File: config.mk
export PLATFORM = ihp-sg13g2
export DESIGN_NAME = bcd_down_timer
export DESIGN_NICKNAME = d
export VERILOG_FILES = /design/src/rtl/bcd_down_timer.sv
export SDC_FILE = /design/constraint.sdc
export NUM_CORES = 1
export LEC_CHECK = 0
export ABC_AREA = 0
export BUFFER_PORTS_ARGS = -buffer_cell sg13g2_buf_1
export CAP_MARGIN = 20
export CORE_AREA = 17 17 80 83
export DETAILED_ROUTE_END_ITERATION = 6
export DIE_AREA = 0 0 97 100
export PLACE_DENSITY = 0.6
export SETUP_SLACK_MARGIN = 0.02
export SLEW_MARGIN = 30
export SYNTH_ARGS = -nofsm -noshare
export SYNTH_HDL_FRONTEND = slang
export SYNTH_SLANG_ARGS = --single-unit
export TNS_END_PERCENT = 20
File: constraint.sdc
create_clock -name clk -period 1.2 [get_ports clk]
set_clock_uncertainty 0.05 [all_clocks]
set_input_delay 0.06 -clock clk [delete_from_list [all_inputs] [get_ports clk]]
set_output_delay 0.06 -clock clk [all_outputs]
set_load 0.005 [all_outputs]
File: src/rtl/bcd_down_timer.sv
`default_nettype none
// +----------------------------------------------------------------------------+
// | Module      : bcd_down_timer                                               |
// | Description : Loadable multi-digit BCD countdown timer with IDLE/RUN/      |
// |               PAUSE/DONE control; flags zero and pulses done at expiry.    |
// | Revision    : 1.0 - initial release                                        |
// +----------------------------------------------------------------------------+
module bcd_down_timer #(
   parameter int DIGITS = 2
) (
   input  logic                clk,
   input  logic                reset,
   input  logic                tick,
   input  logic                load,
   input  logic [4*DIGITS-1:0] load_val,
   input  logic                start,
   input  logic                pause,
   output logic [4*DIGITS-1:0] q,
   output logic                busy,
   output logic                zero,
   output logic                done
);

   localparam int W = 4 * DIGITS;
   localparam logic [W-1:0] c_one = {{(W-1){1'b0}}, 1'b1};

   typedef enum logic [1:0] {
      S_IDLE  = 2'd0,
      S_RUN   = 2'd1,
      S_PAUSE = 2'd2,
      S_DONE  = 2'd3
   } state_t;

   state_t         r_state;
   state_t         w_state_nx;
   logic [W-1:0]   r_q;
   logic [W-1:0]   w_q_nx;
   logic [W-1:0]   w_q_dec;
   logic [W-1:0]   w_q_load;
   logic           r_done;
   logic           w_done_nx;
   logic [DIGITS-1:0] w_borrow;

   assign w_borrow[0] = 1'b1;

   // Per-digit clamp of the preset and a ripple-borrow decrement chain.
   genvar gi;
   generate
      for (gi = 0; gi < DIGITS; gi++) begin : g_digit
         assign w_q_load[4*gi +: 4] = (load_val[4*gi +: 4] > 4'd9) ? 4'd9 : load_val[4*gi +: 4];
         assign w_q_dec[4*gi +: 4]  = !w_borrow[gi]          ? r_q[4*gi +: 4] :
                                      (r_q[4*gi +: 4] == 4'd0) ? 4'd9 :
                                                                 r_q[4*gi +: 4] - 4'd1;
         if (gi < DIGITS - 1) begin : g_chain
            assign w_borrow[gi+1] = w_borrow[gi] && (r_q[4*gi +: 4] == 4'd0);
         end
      end
   endgenerate

   always_comb begin
      w_state_nx = r_state;
      w_q_nx     = r_q;
      w_done_nx  = 1'b0;
      // Each request only claims the cycle in states where it acts.
      if (load && (r_state != S_RUN)) begin
         w_q_nx     = w_q_load;
         w_state_nx = S_IDLE;
      end else if (pause && ((r_state == S_RUN) || (r_state == S_PAUSE))) begin
         w_state_nx = S_PAUSE;
      end else if (start && ((r_state == S_IDLE) || (r_state == S_PAUSE))) begin
         if ((r_state == S_IDLE) && (r_q == '0)) begin
            w_state_nx = S_DONE;
            w_done_nx  = 1'b1;
         end else begin
            w_state_nx = S_RUN;
         end
      end else if (tick && (r_state == S_RUN)) begin
         w_q_nx = w_q_dec;
         if (r_q == c_one) begin
            w_state_nx = S_DONE;
            w_done_nx  = 1'b1;
         end
      end
   end

   always_ff @(posedge clk or posedge reset) begin
      if (reset) begin
         r_state <= S_IDLE;
         r_q     <= '0;
         r_done  <= 1'b0;
      end else begin
         r_state <= w_state_nx;
         r_q     <= w_q_nx;
         r_done  <= w_done_nx;
      end
   end

   assign q    = r_q;
   assign done = r_done;
   assign busy = (r_state == S_RUN) || (r_state == S_PAUSE);
   assign zero = (r_q == '0) || reset;

endmodule
`default_nettype wire

==> impl.org, run 1 <==
** Logic synthesis
- Synthesized net count :: around 110
- Area share of xor/xnor cells in the synthesized design :: 0.0320
- Of the post-synthesis cell area, the dominant cell type holds 0.396.
- The post-synthesis compound-gate area fraction is 0.184.
- Yosys Warn Count :: 1
- The most used flip-flop cell after synthesis is sg13g2_dfrbpq_1.
- Share of synthesized area occupied by flip-flops and latches :: 0.396
- After synthesis, the netlist uses 30 different library cells.
- #FFs+latches synth :: 11
- Synthesis handed over a netlist of ~90 instances.
- Share of synthesized area spent on multiplexers :: 0.0413
- Yosys instantiated no cell more often than sg13g2_o21ai_1.
- The mapped netlist covers between 0.001 and 0.0015 sq mm.
- After synthesis, the largest family of logic cells by area is simple AND/OR/NAND/NOR gates.
- Most frequent cells after synthesis :: sg13g2_o21ai_1 (18), sg13g2_dfrbpq_1 (11), sg13g2_inv_1 (8)
- sg13g2_dfrbpq_1 takes more of the synthesized area than any other cell.
- In the post-synthesis netlist, the biggest area contributors are sg13g2_dfrbpq_1 (40%), sg13g2_o21ai_1 (12%), sg13g2_nor2b_1 (4.0%), sg13g2_a221oi_1 (3.2%), sg13g2_inv_1 (3.2%).
- Post-synthesis area per instance :: 14.8 sq um
- Of the total synthesized cell area, the portion taken by AND, OR, NAND and NOR gates is 0.292.

** Drt
- The routed design has around 3 mm of wire.
- The first routing iteration left 92 violations.
- Detail-routed via count per cell :: between 6 and 7
- Summed over all nets, wire length on Metal4 after detailed routing comes to 54 microns.
- In the routed design, unresolved DRC markers number 0.
- In this run the remaining antenna-violating nets after routing total 0.
- Via count :: roughly 800
- Routed Metal2 length :: 1.62 mm
- The pre-antenna-repair detailed-routing pass consisted of 2 iterations.
- After detailed routing, the average wire length per cell comes to around 24 microns.
- After detailed routing, the Metal3 layer carries about 1.3 mm of wire.

** Flow run
- The tool flagged a number of max-cap violations equal to 0.

** Clock tree
- In this run the number of H-tree levels came out at 1.
- TritonCTS created 3 clock buffers.
- Skew-Pair Late Insertion Delay :: 170 ps
- Number of buffers on the longest clock path :: 2
- Clock input transition at the sequential cells of the worst setup and hold paths :: 70 ps
- Sinks on the clock net :: 11
- Clock tree root driver cell :: sg13g2_buf_2
- Number of buffers inserted for hold repair after clock tree synthesis :: 0
- TritonCTS built the clock tree.

** Hold path
- The worst hold path belongs to the class in -> reg.
- Number of cells on the worst hold path :: 3

** GRT
- The initial antenna violation count came to 0.
- Global-route wire length before repair :: approximately 5 mm
- Grt total ovfl :: 0
- Global routing usage summed across all routing layers :: 0.0481
- Pin count of the biggest net entering global routing :: 9
- Vias in the first global route :: approximately 800

** Placed design
- Detailed placement ended at an HPWL of around 2.4 mm.
- Cell count after placement :: 118
- Routability congestion estimate from global placement :: approximately 0.5
- Input and output buffers added on the ports amount to 24.
- Worst slack at placement :: a little over 100 ps

** Timing
- Once routing completed, OpenROAD measured the worst setup slack at about 80 ps.
- At the pin with the least slew margin, the transition time is roughly 220 ps.
- Max-fanout violation count :: 0
- Slew headroom :: 0.913
- The number of pins exceeding their max-slew limit in the final report came to 0.
- The worst path in the final design needs a cycle of 1120 ps, including I/O delays and setup.
- Unrepaired setup endpoints after global routing :: yes
- Dividing the final minimum period by the clock period gives 0.933.
- Maximum clock rate :: about 900 MHz
- Final hold violation count :: 0
- Setup violations remaining at the end of the flow were counted as 0.

** Worst setup path
- The worst setup path is captured at a register.
- Maximum fanout along the worst path :: 6
- Count of cells along the worst register-to-register path :: 5
- STA puts the critical path data arrival time at around 1100 ps.
- Most used cell along the critical path :: sg13g2_or3_1
- Start-to-end type of the worst setup path :: reg -> reg
- For this run, the slowest stage of the critical path takes 220 ps.
- Walking the worst path, the cells encountered are or3_1 > nor3_2 > buf_1 > and4_1 > or3_1.
- At the worst endpoint, the required time is around 1200 ps.
- The worst setup path is launched from a register.
- The largest individual stage delay along the critical path comes from the cell sg13g2_dfrbpq_2.

** Final layout
- The repair_antennas step left the layout with diodes totalling 0.
- Excluding fillers, the count of instances in the completed layout stands at 123.
- Count of nets after finishing :: 138
- Area growth from synthesis to layout :: 17.2%
- Share of cells above drive strength 1 :: 0.0976

** Power
- Overall power consumption after layout is estimated at between 1500 and 2000 uW.
- Worst vdd rail ir drop :: 6.24 mV
- Power per cell area :: a little under 1000 mW/mm^2
- Static leakage power :: 0.140 uW

** Floorplan
- # IOs :: 25
- For this floorplan the total number of well-tap instances is 0.
- Initial Utilization :: 0.361
- Die span in y :: 100 microns
- Placeable core area :: 0.00377 sq mm
- The floorplan step defined a die boundary enclosing just under 0.01 sq mm.
- Horizontal die dimension :: around 97 microns
- Number of core rows :: 16

** Outcome
- The flow ran to the end, and the final reports show no timing, DRC or antenna violations.
## flip-flops by register name, indices dropped and copies added (netlist names)
signal   cells
q            8
r_state      2
done         1
## final cells by class
cell class	instances	area [sq um]
clock buffers	3	27.2
multi-input cells	70	760
fillers	244	2180
repair buffers	30	218
clock inverters	1	5.44
inverters	8	43.5
flip-flops and latches	11	541
## placed cells by master, fill, tap and decap left out
master	count
sg13g2_nor2b_1	6
sg13g2_nor4_2	1
sg13g2_xnor2_1	2
sg13g2_nand3b_1	1
sg13g2_nor2_1	2
sg13g2_buf_2	3
sg13g2_and3_1	1
sg13g2_nand2b_2	2
sg13g2_a22oi_1	2
sg13g2_nand2_1	6
sg13g2_or3_2	1
sg13g2_a21oi_1	1
sg13g2_nand3_1	3
sg13g2_mux2_2	1
sg13g2_inv_1	9
sg13g2_nand2b_1	2
sg13g2_mux2_1	2
sg13g2_buf_1	30
sg13g2_and4_1	1
sg13g2_or3_1	2
sg13g2_dfrbpq_1	10
sg13g2_xor2_1	1
sg13g2_or2_1	2
sg13g2_nor3_2	2
sg13g2_dfrbpq_2	1
sg13g2_and2_2	1
sg13g2_nor4_1	3
sg13g2_nor3_1	3
sg13g2_a221oi_1	3
sg13g2_o21ai_1	18
sg13g2_a21o_1	1
## worst paths after layout
| kind | slack (ps) | startpoint | endpoint |
|---|---|---|---|
| max | 80 | q[2] | q[6] |
| min | 30 | load_val[1] | q[1] |
| max reg2reg | 80 | q[2] | q[6] |
| min reg2reg | 290 | r_state[1] | done |
| max in group asynchronous | 650 | reset | q[3] |
| min in group asynchronous | 220 | reset | q[7] |
## where the power goes
group,internal [uW],total [uW],switching (uW)
combinational,285,617,332
clock,52.6,132,79.6
sequential,709,832,123
## timing repair
| item | 4_1_cts | 5_1_grt |
|---|---|---|
| hold endpoints to repair | 0 | 0 |
| setup buffers | 0 | 1 |
| setup endpoints to repair | 0 | 4 |
| gates resized for setup | 0 | 3 |
## cell families (layout without fill, tap and decap cells)
logic type,Yosys count,count (layout)
AOI/OAI and AO/OA,25,25
DFF,11,11
and+or+nand+nor,39,39
muxes,3,3
buffers and inverters,11,42
xor gates and xnor gates,3,3
## metal layers
layer,track usage,vias to the layer above,share of wire
Metal1,-,401,-
Metal2,0.132,370,0.54
Metal3,0.0699,13,0.44
Metal4,0,0,0.018
Metal5,0,-,0
## critical path, delay by kind of cell, from the launching register on
| kind | cells | cell delay, ps |
|---|---|---|
| flip-flops | 1 | 220 |
| buffers and inverters | 1 | 140 |
| AND/OR/NAND/NOR | 4 | 600 |
## through the flow
stage	TNS (ps)	util	hold slack [ps]	area, sq um
after floorplan	0	-	91.5	1360
after global placement	0	0.408	196	1540
after detailed placement	0	0.408	203	1540
after CTS	0	0.417	19.7	1570
after global routing	-18.7	0.423	11.8	1590
final	0	0.423	32.4	1590
Power figures use the tool's default switching activity.
==> inputs of run 2 (changes only) <==
Clock period 1.2 ns to 1.22 ns, I/O delays scaled along.
==> run 2 against run 1 <==
Against the previous run: via count decreased by 3.8%; critical path depth unchanged; highest routed layer unchanged; largest power group unchanged; utilization down 0.29 points; largest cell class unchanged; critical endpoint is now q[7]; critical path type unchanged; cell area is 0.68% lower; first-iteration DRC count is 58% lower.
==> impl.org, run 2 (same netlist as run 1, synthesis figures left out) <==
** Outcome
- Result of the run :: complete, no violations (unchanged)

** Timing
- Max-slew violation count :: 0 (unchanged)
- Final period util :: 0.914 (was 0.933)
- The total negative slack for setup checks came to 0 ps (unchanged).
- Unrepaired setup endpoints after global routing: no (was yes).
- The number of max-fanout violations in the final report came to 0 (unchanged).
- Final critical path time including I/O delays and setup :: 1120 ps (about the same)
- The worst-case setup margin in the final layout is 104 ps (was 80.6 ps).
- The final count of negative-setup-slack endpoints is 0 (unchanged).
- The total count of hold-check failures in the final report came to 0 (unchanged).
- Worst hold-check slack :: 9.41 ps (was 32.4 ps)
- The measured slew at the worst slew-check pin came to 248 ps (was 218 ps).
- The timing-limited maximum frequency was 896 MHz (was 893 MHz).
- Slew headroom :: 0.901 (was 0.913)

** Final layout
- Leading cell type in the layout, fill and taps excluded :: sg13g2_buf_1 (unchanged)
- The number of antenna cells inserted was 0 (unchanged).
- The area of the multi-input gates came to 748 sq um (was 760 sq um).
- Area growth from synthesis to layout :: 16.4% (was 17.2%)
- The fraction of layout instances using a drive strength above 1 is 0.0894 (was 0.0976).
- Post-layout utilization of the core :: 0.420 (was 0.423)
- The post-layout instance area was 0.00158 sq mm (was 0.00159 sq mm).
- Flip-flop count of the largest register after layout :: 8 (unchanged)
- Most used cells in the layout excluding fill and tap cells :: sg13g2_buf_1 (30), sg13g2_o21ai_1 (18), sg13g2_inv_1 (9), sg13g2_dfrbpq_1 (9) (was sg13g2_buf_1 (30), sg13g2_o21ai_1 (18), sg13g2_dfrbpq_1 (10), sg13g2_inv_1 (9))
- The sequential standard cell area came to 543 sq um (was 541 sq um).
- Count of nets after finishing :: 138 (unchanged)
- The layout filler cell count was 247 (was 244).

** Worst setup path
- The worst path required time came to 1210 ps (about the same).
- Endpoint arrival time on the critical path :: 1110 ps (was 1130 ps)
- Startpoint class of the critical path :: register (unchanged)
- Maximum fanout along the worst path :: 5 (was 6)
- Start-to-end type of the worst setup path :: reg -> reg (unchanged)
- The worst stage delay on the critical path came to 230 ps (was 220 ps).
- The master of the slowest instance on the critical path is sg13g2_dfrbpq_1 (was sg13g2_dfrbpq_2).
- The endpoint kind of the worst setup timing path is a register (unchanged).
- Crit path cell chain :: or3_1 > nor3_2 > buf_1 > nand3_1 > a221oi_1 (was or3_1 > nor3_2 > buf_1 > and4_1 > or3_1)

** Power
- The worst IR drop on VDD was 6.68 mV (was 6.24 mV).
- The reported leakage power came to 0.140 uW (about the same).
- Power per cell area :: 972 mW/mm^2 (was 991 mW/mm^2)

** Drt
- The detailed router's first-iteration violation count was 39 (was 92).
- ANT nets after route :: 0 (unchanged)
- Via count :: 754 (was 784)
- Router iterations before antenna repair :: 4 (was 2)
- Post-detailed-route wirelength per cell :: 23.0 microns (was 24.3 microns)
- The detailed-route vias per instance was 6.13 (was 6.37).
- Total length of routed wires :: 2.82 mm (was 2.99 mm)
- Post-route DRC :: 0 (unchanged)

** Placed design
- The total placed instance area is 0.00153 sq mm (was 0.00154 sq mm).
- The final weighted congestion in routability-driven placement came to 0.478 (was 0.489).
- The count of buffers from port buffering was 24 (unchanged).
- The pre-CTS setup slack was 155 ps (was 101 ps).
- The post-detailed-placement half-perimeter wirelength came to 2.27 mm (was 2.35 mm).

** GRT
- Layer with the highest usage after global routing :: Metal2 (unchanged)
- Pin count of the biggest net entering global routing :: 9 (unchanged)
- Metal3 usage :: 0.0684 (was 0.0699)
- The via count of the first global-routing pass was 781 (was 802).
- The Metal4 track demand over resource in global routing was 0 (unchanged).
- The total routing resource utilization after global routing was 0.0454 (was 0.0481).
- Global-route wire length before repair :: 4.72 mm (was 4.93 mm)
- The fraction of Metal2 tracks used by global routing was 0.121 (was 0.132).
- The remaining global-route overflow is 0 (unchanged).
- The initial antenna violation count was 0 (unchanged).

** Floorplan
- Number of tap instances :: 0 (unchanged)
- The number of rows created at floorplan came to 16 (unchanged).
- Horizontal die dimension :: 97 microns (unchanged)
- The initial core utilization came to 0.361 (unchanged).
- The total die area is 0.00970 sq mm (unchanged).
- The area of the core region is 0.00377 sq mm (unchanged).
- # IOs :: 25 (unchanged)
- Die span in y :: 100 microns (unchanged)

** Clock tree
- The TritonCTS clock tree is built (unchanged).
- Skew-Pair Late Insertion Delay :: 180 ps (was 170 ps)
- Sinks on the clock net :: 11 (unchanged)
- The buffer depth of the longest clock path came to 2 (unchanged).
- Inserted Clock Buffers :: 3 (unchanged)
- H-tree Lvls :: 1 (unchanged)
- Clock input transition at the sequential cells of the worst setup and hold paths :: 80 ps (was 70 ps)
- The master cell of the clock root buffer was sg13g2_buf_2 (unchanged).

** Hold path
- Worst hold path type :: in -> reg (unchanged)

** Flow run
- Number of max-cap violations :: 0 (unchanged)
run 2: cell type report:
type | count | area share
Clock buffer | 3 | 0.0172
Clock inverter | 1 | 0.00344
Inverter | 8 | 0.0275
Multi-Input combinational cell | 70 | 0.472
Sequential cell | 11 | 0.342
Timing Repair Buffer | 30 | 0.137
run 2: worst paths after layout:
check	start	end	slack [ps]	cells past startpoint
hold / removal	load_val[1]	q[1]	9	3
setup reg to reg	q[1]	q[7]	100	5
setup / recovery	q[1]	q[7]	100	5
hold reg to reg	q[5]	q[5]	300	2
min in group asynchronous	reset	q[1]	190	2
max in group asynchronous	reset	q[4]	690	3
run 2: per-stage QoR:
stage / cells / power (uW)
6_report: 123 / 1540
5_1_grt: 123 / 1670
4_1_cts: 121 / 1530
3_5_place_dp: 117 / 1390
3_3_place_gp: 117 / 1390
2_1_floorplan: 92 / 1210
run 2: repair_timing:
item | in CTS | in global routing
resized for setup | 0 | 2
setup buffers | 0 | 2
endpoints found under the hold margin | 0 | 0
setup endpoints to repair | 0 | 2
hold buffers | 0 | 0
run 2: critical path, delay by kind of cell, from the launching register on:
family	cells	cell delay, ps
AO/OA/AOI/OAI	1	140
buffers and inverters	1	130
flip-flops	1	230
AND/OR/NAND/NOR	3	440
run 2: where the power goes:
part | internal [uW] | switching, uW
registers | 700 | 122
clock network | 52.1 | 89.5
logic | 278 | 298
run 2: layer usage:
| layer | share of wire | vias to the layer above | wire (microns) |
|---|---|---|---|
| Metal1 | - | 396 | - |
| Metal2 | 0.51 | 345 | 1450 |
| Metal3 | 0.46 | 13 | 1300 |
| Metal4 | 0.025 | 0 | 71 |
| Metal5 | 0 | - | 0 |
